This design was run with a modified .lib file in place of the original IHP SG13G2 PDK's. Gate delays, capacitances and power were changed (see the excerpt below), so these are not the results of the original IHP SG13G2. The PDK's .lef, .gds and wire RC files are unchanged.

**src/rtl/ysyx_22040386_arb_pkg.sv**
```systemverilog
// Shared types for the IFU/MEMU memory arbiter.
// FSM state and owner encodings plus default bus widths.
package ysyx_22040386_arb_pkg;

  localparam int ARB_ADDR_W = 64;
  localparam int ARB_DATA_W = 64;

  typedef enum logic [1:0] {
    IDLE = 2'd0,
    REQ  = 2'd1,
    RESP = 2'd2
  } arb_state_e;

  typedef enum logic {
    OWN_IF  = 1'b0,
    OWN_MEM = 1'b1
  } arb_owner_e;

endpackage

```
**src/rtl/ysyx_22040386_arb_pick.sv**
```systemverilog
// Winner selection between the fetch and data requesters.
// Build option: ARB_RR_EN selects round-robin, default is MEM-first.
module ysyx_22040386_arb_pick
  import ysyx_22040386_arb_pkg::*;
(
  input  logic       if_req,
  input  logic       mem_req,
  input  arb_owner_e last_owner,
  output logic       grant_if,
  output logic       grant_mem
);

`ifdef ARB_RR_EN
  // on contention, hand the port to whoever did not hold it last
  assign grant_mem = mem_req & (~if_req | (last_owner == OWN_IF));
  assign grant_if  = if_req & ~grant_mem;
`else
  logic unused_last;
  assign unused_last = last_owner;

  // data side always wins a contested grant
  assign grant_mem = mem_req;
  assign grant_if  = if_req & ~mem_req;
`endif

endmodule

```
**src/rtl/ysyx_22040386_mem_arbiter.sv**
```systemverilog
// Shares one downstream memory port between IFU and MEMU.
// Build option: ARB_RR_EN enables round-robin grant selection.
module ysyx_22040386_mem_arbiter
  import ysyx_22040386_arb_pkg::*;
#(
  parameter int ADDR_W = ARB_ADDR_W,
  parameter int DATA_W = ARB_DATA_W
) (
  input  logic                i_ARB_clk,
  input  logic                i_ARB_rst_n,
  input  logic                i_ARB_if_req,
  input  logic [ADDR_W-1:0]   i_ARB_if_addr,
  output logic                o_ARB_if_ack,
  output logic [DATA_W-1:0]   o_ARB_if_rdata,
  input  logic                i_ARB_mem_req,
  input  logic                i_ARB_mem_we,
  input  logic [ADDR_W-1:0]   i_ARB_mem_addr,
  input  logic [DATA_W-1:0]   i_ARB_mem_wdata,
  input  logic [DATA_W/8-1:0] i_ARB_mem_wmask,
  output logic                o_ARB_mem_ack,
  output logic [DATA_W-1:0]   o_ARB_mem_rdata,
  output logic                o_ARB_req_valid,
  input  logic                i_ARB_req_ready,
  output logic                o_ARB_req_we,
  output logic [ADDR_W-1:0]   o_ARB_req_addr,
  output logic [DATA_W-1:0]   o_ARB_req_wdata,
  output logic [DATA_W/8-1:0] o_ARB_req_wmask,
  input  logic                i_ARB_resp_valid,
  input  logic [DATA_W-1:0]   i_ARB_resp_data,
  output logic                o_ARB_busy
);

  localparam int MASK_W = DATA_W / 8;

  arb_state_e state;
  arb_owner_e owner;
  arb_owner_e last_owner;
  logic       grant_if;
  logic       grant_mem;

  ysyx_22040386_arb_pick u_pick (
    .if_req     (i_ARB_if_req),
    .mem_req    (i_ARB_mem_req),
    .last_owner (last_owner),
    .grant_if   (grant_if),
    .grant_mem  (grant_mem)
  );

`ifdef ARB_RR_EN
  // remember who got the port on every grant
  always_ff @(posedge i_ARB_clk or negedge i_ARB_rst_n) begin
    if (!i_ARB_rst_n) begin
      last_owner <= OWN_MEM;
    end else if (state == IDLE) begin
      if (grant_mem) begin
        last_owner <= OWN_MEM;
      end else if (grant_if) begin
        last_owner <= OWN_IF;
      end
    end
  end
`else
  assign last_owner = OWN_MEM;
`endif

  // grant, hold the request, then route the response to its owner
  always_ff @(posedge i_ARB_clk or negedge i_ARB_rst_n) begin
    if (!i_ARB_rst_n) begin
      state           <= IDLE;
      owner           <= OWN_IF;
      o_ARB_req_we    <= 1'b0;
      o_ARB_req_addr  <= '0;
      o_ARB_req_wdata <= '0;
      o_ARB_req_wmask <= '0;
      o_ARB_if_ack    <= 1'b0;
      o_ARB_mem_ack   <= 1'b0;
      o_ARB_if_rdata  <= '0;
      o_ARB_mem_rdata <= '0;
    end else begin
      o_ARB_if_ack  <= 1'b0;
      o_ARB_mem_ack <= 1'b0;
      unique case (state)
        IDLE: begin
          if (grant_mem) begin
            owner           <= OWN_MEM;
            o_ARB_req_we    <= i_ARB_mem_we;
            o_ARB_req_addr  <= i_ARB_mem_addr;
            o_ARB_req_wdata <= i_ARB_mem_wdata;
            o_ARB_req_wmask <= i_ARB_mem_wmask;
            state           <= REQ;
          end else if (grant_if) begin
            owner           <= OWN_IF;
            o_ARB_req_we    <= 1'b0;
            o_ARB_req_addr  <= i_ARB_if_addr;
            o_ARB_req_wdata <= '0;
            o_ARB_req_wmask <= {MASK_W{1'b0}};
            state           <= REQ;
          end
        end
        REQ: begin
          if (i_ARB_req_ready) begin
            state <= RESP;
          end
        end
        RESP: begin
          if (i_ARB_resp_valid) begin
            state <= IDLE;
            if (owner == OWN_MEM) begin
              o_ARB_mem_ack   <= 1'b1;
              o_ARB_mem_rdata <= i_ARB_resp_data;
            end else begin
              o_ARB_if_ack    <= 1'b1;
              o_ARB_if_rdata  <= i_ARB_resp_data;
            end
          end
        end
        default: state <= IDLE;
      endcase
    end
  end

  assign o_ARB_req_valid = (state == REQ);
  assign o_ARB_busy      = (state != IDLE);

endmodule

```
**config.mk**
```make
export PLATFORM = ihp-sg13g2
export DESIGN_NAME = ysyx_22040386_mem_arbiter
export DESIGN_NICKNAME = d
export VERILOG_FILES = /design/src/rtl/ysyx_22040386_arb_pkg.sv /design/src/rtl/ysyx_22040386_arb_pick.sv /design/src/rtl/ysyx_22040386_mem_arbiter.sv
export SDC_FILE = /design/constraint.sdc
export NUM_CORES = 1
export LEC_CHECK = 0
export BUFFER_PORTS_ARGS = -buffer_cell sg13g2_buf_2
export CAP_MARGIN = 5
export CORE_MARGIN = 35
export CORE_UTILIZATION = 45
export CTS_BUF_LIST = sg13g2_buf_8
export DETAILED_ROUTE_END_ITERATION = 6
export LIB_FILES = /design/modified/sg13g2_stdcell_typ_1p20V_25C.lib
export PLACE_DENSITY = 0.8
export SYNTH_ARGS = -nofsm -noshare
export SYNTH_HDL_FRONTEND = slang
export SYNTH_HIERARCHICAL = 1
export SYNTH_SLANG_ARGS = --single-unit
export TNS_END_PERCENT = 20
```
**constraint.sdc**
```tcl
create_clock -name i_ARB_clk -period 1.1 [get_ports i_ARB_clk]
set_input_delay 0 -clock i_ARB_clk [delete_from_list [all_inputs] [get_ports i_ARB_clk]]
set_output_delay 0 -clock i_ARB_clk [all_outputs]
set_load 0.03 [all_outputs]
```
**ihp-sg13g2_excerpts/config.mk**
```make
# Some lines of ihp-sg13g2/config.mk
# A value set with ?= is a default, which the design's own settings replace.
export DONT_USE_CELLS += \
sg13g2_lgcp_1 \
sg13g2_sighold \
sg13g2_slgcp_1 \
sg13g2_dfrbp_2
export MIN_ROUTING_LAYER    ?= Metal2
export MAX_ROUTING_LAYER    ?= Metal5
```
**ihp-sg13g2_excerpts/tech.lef**
```lef
# Some lines of ihp-sg13g2/lef/sg13g2_tech.lef
LAYER Metal1
  TYPE ROUTING ;
  DIRECTION HORIZONTAL ;
  PITCH 0.42 ;
  WIDTH 0.16 ;
END Metal1
LAYER Metal2
  TYPE ROUTING ;
  DIRECTION VERTICAL ;
  PITCH 0.48 ;
  WIDTH 0.20 ;
END Metal2
LAYER Metal3
  TYPE ROUTING ;
  DIRECTION HORIZONTAL ;
  PITCH 0.42 ;
  WIDTH 0.20 ;
END Metal3
LAYER Metal4
  TYPE ROUTING ;
  DIRECTION VERTICAL ;
  PITCH 0.48 ;
  WIDTH 0.20 ;
END Metal4
LAYER Metal5
  TYPE ROUTING ;
  DIRECTION HORIZONTAL ;
  PITCH 0.42 ;
  WIDTH 0.20 ;
END Metal5
# Some lines of ihp-sg13g2/lef/sg13g2_stdcell.lef
SITE CoreSite
  CLASS CORE ;
  SIZE 0.48 BY 3.78 ;
END CoreSite
```
**ihp-sg13g2_excerpts/setRC.tcl**
```tcl
# Some lines of ihp-sg13g2/setRC.tcl
# kohm/um and pF/um, for estimates until the routed wires are extracted.
set_layer_rc -layer Metal2 -resistance 2.53519E-03 -capacitance 1.69121E-04
set_layer_rc -layer Metal3 -resistance 1.54329E-03 -capacitance 1.82832E-04
set_layer_rc -layer Metal4 -resistance 6.31424E-04 -capacitance 1.66454E-04
set_layer_rc -layer Metal5 -resistance 6.84051E-04 -capacitance 8.57431E-05
set_wire_rc -signal -resistance 2.07259E-03 -capacitance 1.73072E-04
set_wire_rc -clock -resistance 2.48603E-03 -capacitance 1.44812E-04
```
**ihp-sg13g2_excerpts/modified/cells.lib**
```liberty
/* modified .lib: these are not the original PDK's values */
/* Excerpt of the modified library that the flow read. It holds, for a selection of cell families,
   the type with the most total area after synthesis. Some cells of the worst setup path after
   synthesis are included. Delay tables are given for some arcs of that path, cut to the rows and
   columns near its slews and loads. Of an arc's conditions, only those that set its delay on the
   path are kept. Further tables are examples, with their first few index points only. Other cells,
   attributes and tables are omitted. */
/* /design/modified/sg13g2_stdcell_typ_1p20V_25C.lib (modified) */
library (sg13g2_stdcell_typ_1p20V_25C) {
  delay_model : table_lookup;
  capacitive_load_unit (1,pf);
  leakage_power_unit : "1pW";
  time_unit : "1ns";
  voltage_unit : "1V";
  input_threshold_pct_fall : 50;
  input_threshold_pct_rise : 50;
  nom_voltage : 1.2;
  output_threshold_pct_fall : 50;
  output_threshold_pct_rise : 50;
  slew_lower_threshold_pct_fall : 20;
  slew_lower_threshold_pct_rise : 20;
  slew_upper_threshold_pct_fall : 80;
  slew_upper_threshold_pct_rise : 80;
  power_lut_template (POWER_7x7ds1) {
    variable_1 : input_transition_time;
    variable_2 : total_output_net_capacitance;
  }
  lu_table_template (TIMING_DELAY_7x7ds1) {
    variable_1 : input_net_transition;
    variable_2 : total_output_net_capacitance;
  }
  power_lut_template (passive_POWER_7x1ds1) {
    variable_1 : input_transition_time;
  }
  cell (sg13g2_a22oi_1) {
    area : 10.8486;
    cell_leakage_power : 113.869;
    pin (Y) {
      direction : "output";
      function : "!((A1*A2)+(B1*B2))";
      timing () {
        related_pin : "A1";
        timing_sense : negative_unate;
        timing_type : combinational;
        cell_rise (TIMING_DELAY_7x7ds1) {
          index_1 ("0.0186, 0.0966, 0.174");
          index_2 ("0.001, 0.0234, 0.039");
          values ( \
            "0.0448825, 0.154006, 0.228865", \
            "0.0680832, 0.18165, 0.256819", \
            "0.0818799, 0.204661, 0.280501" \
          );
        }
      }
    }
    pin (A1) {
      direction : "input";
      capacitance : 0.00245185;
      rise_capacitance : 0.00243365;
      fall_capacitance : 0.00247005;
    }
    pin (A2) {
      direction : "input";
      capacitance : 0.0024456;
      rise_capacitance : 0.00248618;
      fall_capacitance : 0.00240502;
    }
    pin (B1) {
      direction : "input";
      capacitance : 0.00239992;
      rise_capacitance : 0.00250829;
      fall_capacitance : 0.00229155;
    }
    pin (B2) {
      direction : "input";
      capacitance : 0.00238216;
      rise_capacitance : 0.00243224;
      fall_capacitance : 0.00233208;
    }
  }
  cell (sg13g2_buf_16) {
    area : 45.36;
    pin (X) {
      direction : "output";
      function : "A";
      timing () {
        related_pin : "A";
        timing_sense : positive_unate;
        timing_type : combinational;
        cell_rise (TIMING_DELAY_7x7ds1) {
          index_1 ("0.0186, 0.0966");
          index_2 ("0.001, 0.3744");
          values ( \
            "0.064365, 0.149433", \
            "0.107651, 0.194092" \
          );
        }
      }
    }
    pin (A) {
      direction : "input";
      capacitance : 0.0126169;
      rise_capacitance : 0.0128285;
      fall_capacitance : 0.0124054;
    }
  }
  cell (sg13g2_buf_4) {
    area : 14.5152;
    pin (X) {
      direction : "output";
      function : "A";
      timing () {
        related_pin : "A";
        timing_sense : positive_unate;
        timing_type : combinational;
        cell_rise (TIMING_DELAY_7x7ds1) {
          index_1 ("0.0186, 0.0966");
          index_2 ("0.001, 0.0936");
          values ( \
            "0.0814921, 0.168443", \
            "0.129446, 0.217757" \
          );
        }
      }
    }
    pin (A) {
      direction : "input";
      capacitance : 0.00273959;
      rise_capacitance : 0.00285581;
      fall_capacitance : 0.00262338;
    }
  }
  cell (sg13g2_buf_8) {
    area : 23.5872;
    cell_leakage_power : 436.395;
    pin (X) {
      direction : "output";
      function : "A";
      timing () {
        related_pin : "A";
        timing_sense : positive_unate;
        timing_type : combinational;
        cell_rise (TIMING_DELAY_7x7ds1) {
          index_1 ("0.0186, 0.0966");
          index_2 ("0.001, 0.1872");
          values ( \
            "0.064251, 0.148018", \
            "0.10773, 0.192849" \
          );
        }
      }
    }
    pin (A) {
      direction : "input";
      capacitance : 0.00633868;
      rise_capacitance : 0.00644455;
      fall_capacitance : 0.00623281;
    }
  }
  cell (sg13g2_dfrbpq_1) {
    area : 48.9888;
    cell_leakage_power : 280.784;
    pin (Q) {
      direction : "output";
      function : "IQ";
      timing () {
        related_pin : "CLK";
        timing_sense : non_unate;
        timing_type : rising_edge;
        cell_fall (TIMING_DELAY_7x7ds1) {
          index_1 ("0.0186, 0.0966");
          index_2 ("0.001, 0.0234");
          values ( \
            "0.194399, 0.263489", \
            "0.241786, 0.311035" \
          );
        }
      }
    }
    pin (CLK) {
      direction : "input";
      capacitance : 0.00213265;
      rise_capacitance : 0.0022864;
      fall_capacitance : 0.00195328;
      internal_power () {
        rise_power (passive_POWER_7x1ds1) {
          index_1 ("0.0186, 0.0966, 0.174");
          values ( \
            "0.0121515, 0.0117266, 0.0117556" \
          );
        }
      }
    }
    pin (D) {
      direction : "input";
      capacitance : 0.00109311;
      rise_capacitance : 0.00108534;
      fall_capacitance : 0.00110088;
    }
    pin (RESET_B) {
      direction : "input";
      capacitance : 0.00391673;
      rise_capacitance : 0.00392437;
      fall_capacitance : 0.00391035;
    }
    ff (IQ,IQN) {
      clear : "RESET_B'";
      clocked_on : "CLK";
      next_state : "D";
    }
  }
  cell (sg13g2_inv_1) {
    area : 5.4432;
    cell_leakage_power : 50.4026;
    pin (Y) {
      direction : "output";
      function : "!(A)";
      timing () {
        related_pin : "A";
        timing_sense : negative_unate;
        timing_type : combinational;
        cell_rise (TIMING_DELAY_7x7ds1) {
          index_1 ("0.0186, 0.0966, 0.174");
          index_2 ("0.001, 0.0234");
          values ( \
            "0.0168631, 0.0696155", \
            "0.0326634, 0.104451", \
            "0.0405566, 0.132045" \
          );
        }
      }
    }
    pin (A) {
      direction : "input";
      capacitance : 0.00246601;
      rise_capacitance : 0.00251051;
      fall_capacitance : 0.00242151;
    }
  }
  cell (sg13g2_mux2_1) {
    area : 18.144;
    cell_leakage_power : 110.853;
    pin (X) {
      direction : "output";
      function : "(!S*A0)+(S*A1)";
      timing () {
        related_pin : "S";
        timing_sense : negative_unate;
        timing_type : combinational;
        when : "(A0 * !A1)";
        cell_fall (TIMING_DELAY_7x7ds1) {
          index_1 ("0.0186, 0.0966");
          index_2 ("0.001, 0.0234, 0.039");
          values ( \
            "0.112272, 0.165794, 0.195057", \
            "0.139314, 0.192778, 0.222139" \
          );
        }
      }
      internal_power () {
        related_pin : "S";
        rise_power (POWER_7x7ds1) {
          index_1 ("0.0186, 0.0966, 0.174");
          index_2 ("0.001, 0.0234");
          values ( \
            "0.00880447, 0.00917365", \
            "0.00871587, 0.00906633", \
            "0.0086856, 0.00896739" \
          );
        }
      }
    }
    pin (A0) {
      direction : "input";
      capacitance : 0.00269713;
      rise_capacitance : 0.00273832;
      fall_capacitance : 0.00265594;
    }
    pin (A1) {
      direction : "input";
      capacitance : 0.00279807;
      rise_capacitance : 0.00283909;
      fall_capacitance : 0.00275705;
    }
    pin (S) {
      direction : "input";
      capacitance : 0.0048988;
      rise_capacitance : 0.00494369;
      fall_capacitance : 0.00485391;
    }
  }
  cell (sg13g2_nand3_1) {
    area : 9.072;
    cell_leakage_power : 81.9537;
    pin (Y) {
      direction : "output";
      function : "!(A*B*C)";
      timing () {
        related_pin : "A";
        timing_sense : negative_unate;
        timing_type : combinational;
        cell_rise (TIMING_DELAY_7x7ds1) {
          index_1 ("0.0186, 0.0966, 0.174");
          index_2 ("0.001, 0.0234");
          values ( \
            "0.0230567, 0.0804485", \
            "0.0443648, 0.119131", \
            "0.0549383, 0.149871" \
          );
        }
      }
    }
    pin (A) {
      direction : "input";
      capacitance : 0.00241901;
      rise_capacitance : 0.00244922;
      fall_capacitance : 0.00238879;
    }
    pin (B) {
      direction : "input";
      capacitance : 0.00252797;
      rise_capacitance : 0.00261652;
      fall_capacitance : 0.00243942;
    }
    pin (C) {
      direction : "input";
      capacitance : 0.0025025;
      rise_capacitance : 0.00260421;
      fall_capacitance : 0.0024008;
    }
  }
  cell (sg13g2_nor2_2) {
    area : 10.8864;
    cell_leakage_power : 126.054;
    pin (Y) {
      direction : "output";
      function : "!(A+B)";
      timing () {
        related_pin : "A";
        timing_sense : negative_unate;
        timing_type : combinational;
        cell_rise (TIMING_DELAY_7x7ds1) {
          index_1 ("0.0186, 0.0966");
          index_2 ("0.001, 0.0234, 0.039");
          values ( \
            "0.0504251, 0.13594, 0.193997", \
            "0.080292, 0.175229, 0.234305" \
          );
        }
      }
    }
    pin (A) {
      direction : "input";
      capacitance : 0.00551315;
      rise_capacitance : 0.00546972;
      fall_capacitance : 0.00555659;
    }
    pin (B) {
      direction : "input";
      capacitance : 0.0053241;
      rise_capacitance : 0.00546356;
      fall_capacitance : 0.00518463;
    }
  }
  cell (sg13g2_nor2b_1) {
    area : 9.072;
    pin (Y) {
      direction : "output";
      function : "!(A+!B_N)";
      timing () {
        related_pin : "B_N";
        timing_sense : positive_unate;
        timing_type : combinational;
        cell_rise (TIMING_DELAY_7x7ds1) {
          index_1 ("0.0186, 0.0966");
          index_2 ("0.001, 0.0234, 0.039");
          values ( \
            "0.09202, 0.260095, 0.375032", \
            "0.134949, 0.303341, 0.418632" \
          );
        }
      }
    }
    pin (A) {
      direction : "input";
      capacitance : 0.00277731;
      rise_capacitance : 0.00284751;
      fall_capacitance : 0.0027071;
    }
    pin (B_N) {
      direction : "input";
      capacitance : 0.00215263;
      rise_capacitance : 0.00218132;
      fall_capacitance : 0.00212395;
    }
  }
  cell (sg13g2_o21ai_1) {
    area : 9.072;
    cell_leakage_power : 101.312;
    pin (Y) {
      direction : "output";
      function : "!((A1+A2)*B1)";
      timing () {
        related_pin : "A1";
        timing_sense : negative_unate;
        timing_type : combinational;
        cell_rise (TIMING_DELAY_7x7ds1) {
          index_1 ("0.0186, 0.0966");
          index_2 ("0.001, 0.0234, 0.039");
          values ( \
            "0.0568153, 0.190083, 0.281336", \
            "0.0810461, 0.217627, 0.309121" \
          );
        }
      }
      internal_power () {
        related_pin : "B1";
        rise_power (POWER_7x7ds1) {
          index_1 ("0.0186, 0.0966");
          index_2 ("0.001, 0.0234, 0.039");
          values ( \
            "0.00132913, 0.00173218, 0.0017262", \
            "0.00120876, 0.00154695, 0.00157753" \
          );
        }
      }
    }
    pin (A1) {
      direction : "input";
      capacitance : 0.00316926;
      rise_capacitance : 0.00325633;
      fall_capacitance : 0.00308218;
    }
    pin (A2) {
      direction : "input";
      capacitance : 0.00314016;
      rise_capacitance : 0.00331589;
      fall_capacitance : 0.00296444;
    }
    pin (B1) {
      direction : "input";
      capacitance : 0.00301705;
      rise_capacitance : 0.00310164;
      fall_capacitance : 0.00293246;
    }
  }
  cell (sg13g2_tiehi) {
    area : 7.2576;
    cell_leakage_power : 30.775;
    pin (L_HI) {
      direction : "output";
      function : "1";
    }
  }
}
```
(results with the modified .lib)
-- Cells and area after synthesis, for the excerpt's cell types
- cells by type (cell ; count ; total area (um2)):
    dfrbpq_1 ; 270 ; 13227.0
    mux2_1 ; 256 ; 4644.9
    o21ai_1 ; 74 ; 671.3
    nand3_1 ; 73 ; 662.3
    buf_8 ; 20 ; 471.7
    inv_1 ; 76 ; 413.7
    buf_4 ; 9 ; 130.6
    buf_16 ; 1 ; 45.4
    nor2_2 ; 3 ; 32.7
    nor2b_1 ; 2 ; 18.1
    a22oi_1 ; 1 ; 10.8
    tiehi ; 1 ; 7.3
    other types (7) ; 32 ; 266.7
    total ; 818 ; 20602.5

-- Cell delays on the worst setup path before layout
Ideal clock, no wire load.
- kind: register -> register
- clock arrival at the launching flip-flop: 0.0000 ns
- arcs (cell ; arc ; transitions ; input transition (ns) ; output load (pF) ; cell delay (ns)):
    dfrbpq_1 ; CLK -> Q ; rise -> fall ; 0.0000 ; 0.0130 ; 0.2201
    nor2_2 ; A -> Y ; fall -> rise ; 0.0616 ; 0.0076 ; 0.0934
    nor2b_1 ; B_N -> Y ; rise -> rise ; 0.0713 ; 0.0029 ; 0.1350
    buf_4 ; A -> X ; rise -> rise ; 0.0579 ; 0.0250 ; 0.1283
    buf_16 ; A -> X ; rise -> rise ; 0.0498 ; 0.0465 ; 0.0921
    buf_8 ; A -> X ; rise -> rise ; 0.0309 ; 0.0494 ; 0.0930
    mux2_1 ; S -> X ; rise -> fall ; 0.0440 ; 0.0011 ; 0.1213
- arrival time: 0.8832 ns
- data required time: 0.9485 ns
- slack: 0.0653 ns

(results with the modified .lib)
==> summary.md <==
| Metric | Value |
|---|---|
| Max Cap Viol | `0` |
| Final setup viols | `226` |
| Outcome | `finished, violations left` |
| Detailed placer's ending HPWL | `54780 um` |
| Dpl cells | `1475` |
| Area grow syn2layout | `60.44%` |
| Slew margin rel. | `0.8818` |
| Port Buffer Count | `539` |
| RSZ-0062 raised after global routing | `yes` |
| IO Pins | `540` |
| Clock sink count | `270` |
| Largest net degree at the start of global routing | `9` |
| Period Utilization, post-route | `1.169` |
| Final min period | `1.286 ns` |
| Clock-pin slew on the worst setup and hold paths | `0.04 ns` |
| Reg-to-Reg End | `o_ARB_mem_rdata[36]` |
| Syn nets | `1088` |
| Family with the most delay on the worst path | `buffers and inverters` |
| Final hold vios | `0` |
| Setup_tns | `-19.97 ns` |
| Initial antenna violation count | `0` |
| 1st-iter DRT viols | `1144` |
| CTS tree | `done` |
| Final net count | `2078` |
| GRT overflow | `0` |
| Antenna Nets Post-Route | `0` |
| Gr usage total | `0.1286` |
| Drt first pass iters | `5` |
| Max-fanout violation count | `0` |
| Final setup margin | `-0.1858 ns` |
| DRC viols | `0` |
| Worst-Skew Late Latency | `0.31 ns` |
| Leakage | `637.5 nW` |
| Critical Path Slowest Stage Cell | `dfrbpq_1` |
| Drt wl/cell | `49.24 um` |
| Clock Tree Buf Depth | `3` |
| Area of the multi-input gates | `0.006113 mm2` |
| Critical Path RT | `1.26 ns` |
| CP Launch Type | `register` |
| Sequential cell area | `0.01323 mm2` |
| Design Power | `44.81 mW` |
| First-pass GRT wire length | `112100 um` |
| Synth Cell Area | `0.02060 mm2` |
| Post-Place Setup Slack | `-0.2104 ns` |
| FP Rows | `55` |
| Initial Utilization | `0.4638` |
| Failing checks | `setup timing` |
| Vias in the first global route | `11710` |
| Routability congestion estimate | `0.6488` |
| # H-tree levels | `3` |
| Share of cells above drive strength 1 | `0.3905` |
| Avg Synthesized Cell Area | `25.21 um2` |
| DIE AREA | `0.08062 mm2` |
| Number of buffers created by CTS | `43` |
| Yosys warnings | `4` |
| Slew Limit Fails | `0` |
| Worst min path class | `primary input to async pin` |
| Worst-Margin Slew | `0.2963 ns` |
| Routed wire length | `89270 um` |
| Die width | `283.9 um` |
| CP Capture Type | `register` |
| Crit path DAT | `1.45 ns` |
| R2r startpoint | `state[1]` |
| Worst path cell trace | `buf_2 -> nand3b_1 -> nor2_2 -> buf_1 -> buf_8 -> buf_16 -> mux2_1` |
| Core area | `0.04441 mm2` |
| Depth of the most critical reg-to-reg path | `7` |
| DR vias/cell | `6.613` |
| Diode count | `0` |
| Pwr per Cell Area | `1356 mW/mm2` |
| FILL cells | `1435` |
| CP Class | `register to register` |
| Tap Count | `0` |
| Non-Filler Instances | `1813` |
| Fmax | `777.7 MHz` |
| Cells after Synth | `817` |
| CTS Root Buffer Type | `buf_8` |
| Largest stage delay on the critical path | `0.24 ns` |
| Reg2Reg Setup Slack | `-0.19 ns` |
| Via count | `11990` |
| Crit path buf inv count | `4` |
| Highest net fanout along the worst path | `8` |
| Max VDD drop | `0.09965 V` |
| Die Y | `283.9 um` |
| Clock Skews | `0.007650 ns` |
cell usage in the layout (no fill, tap or decap), types with 2 or more instances in the layout:
cell	instances
o21ai_1	74
buf_16	16
dfrbpq_1	269
nand3_1	73
nand2b_1	2
dlygate4sd3_1	268
nor2_1	2
nor2_2	3
buf_8	91
buf_2	584
inv_1	77
buf_1	81
nor2b_2	3
buf_4	9
mux2_1	256
area by class of cell:
class,instances,share of cell area
timing repair buffer,1000,0.3665
clock inverter,2,0.0003295
sequential,270,0.4003
inverter,76,0.01290
multi-input combinational,416,0.1850
clock buffer,49,0.03498
metrics by stage:
stage	instance area, um2	util	hold WS [ns]
2_1_floorplan	20600	-	0.1007
3_3_place_gp	26010	0.5857	0.1766
3_5_place_dp	26010	0.5857	0.1770
4_1_cts	31940	0.7193	0.003739
5_1_grt	33040	0.7441	0.1397
6_report	33040	0.7441	0.1624
report_power, final:
| part | internal, mW | switching [mW] |
|---|---|---|
| combinational | 6.39 | 10.1 |
| sequential | 21.7 | 1.92 |
| clock | 2.46 | 2.25 |
| total | 30.5 | 14.3 |
state kept, by name, summed over array words and instances (netlist names):
signal / flops
o_ARB_mem_rdata: 64
o_ARB_if_rdata: 64
o_ARB_req_addr: 64
o_ARB_req_we: 1
o_ARB_req_wmask: 8
o_ARB_if_ack: 1
o_ARB_mem_ack: 1
owner: 1
o_ARB_req_wdata: 64
state: 2
worst max-delay path by stage:
stage                           to  slack (ns)      from  cells past startpoint
2_1_floorplan   o_ARB_req_addr[28]        0.07  state[1]                      6
3_3_place_gp   o_ARB_mem_rdata[14]       -0.17  state[1]                      6
3_5_place_dp    o_ARB_req_addr[38]       -0.21  state[0]                      6
4_1_cts        o_ARB_mem_rdata[46]       -0.16  state[1]                      6
5_1_grt        o_ARB_mem_rdata[36]       -0.29  state[1]                      7
6_report       o_ARB_mem_rdata[36]       -0.19  state[1]                      7
metal layers:
metal	global-route usage	part of all wire	wire (um)	vias to the layer above
Metal1	-	-	-	5036
Metal2	0.3088	0.47	42280	6029
Metal3	0.2061	0.44	39020	887
Metal5	0	0.0034	303	-
Metal4	0.01042	0.086	7670	38
what timing repair did:
item	4_1_cts	5_1_grt
hold buffers	267	1
pin swaps	2	6
resized for setup	62	121
setup buffers	1	18
hold endpoints to repair	267	1
cloned	0	0
endpoints found under the setup margin	254	268
Power figures use the tool's default switching activity.
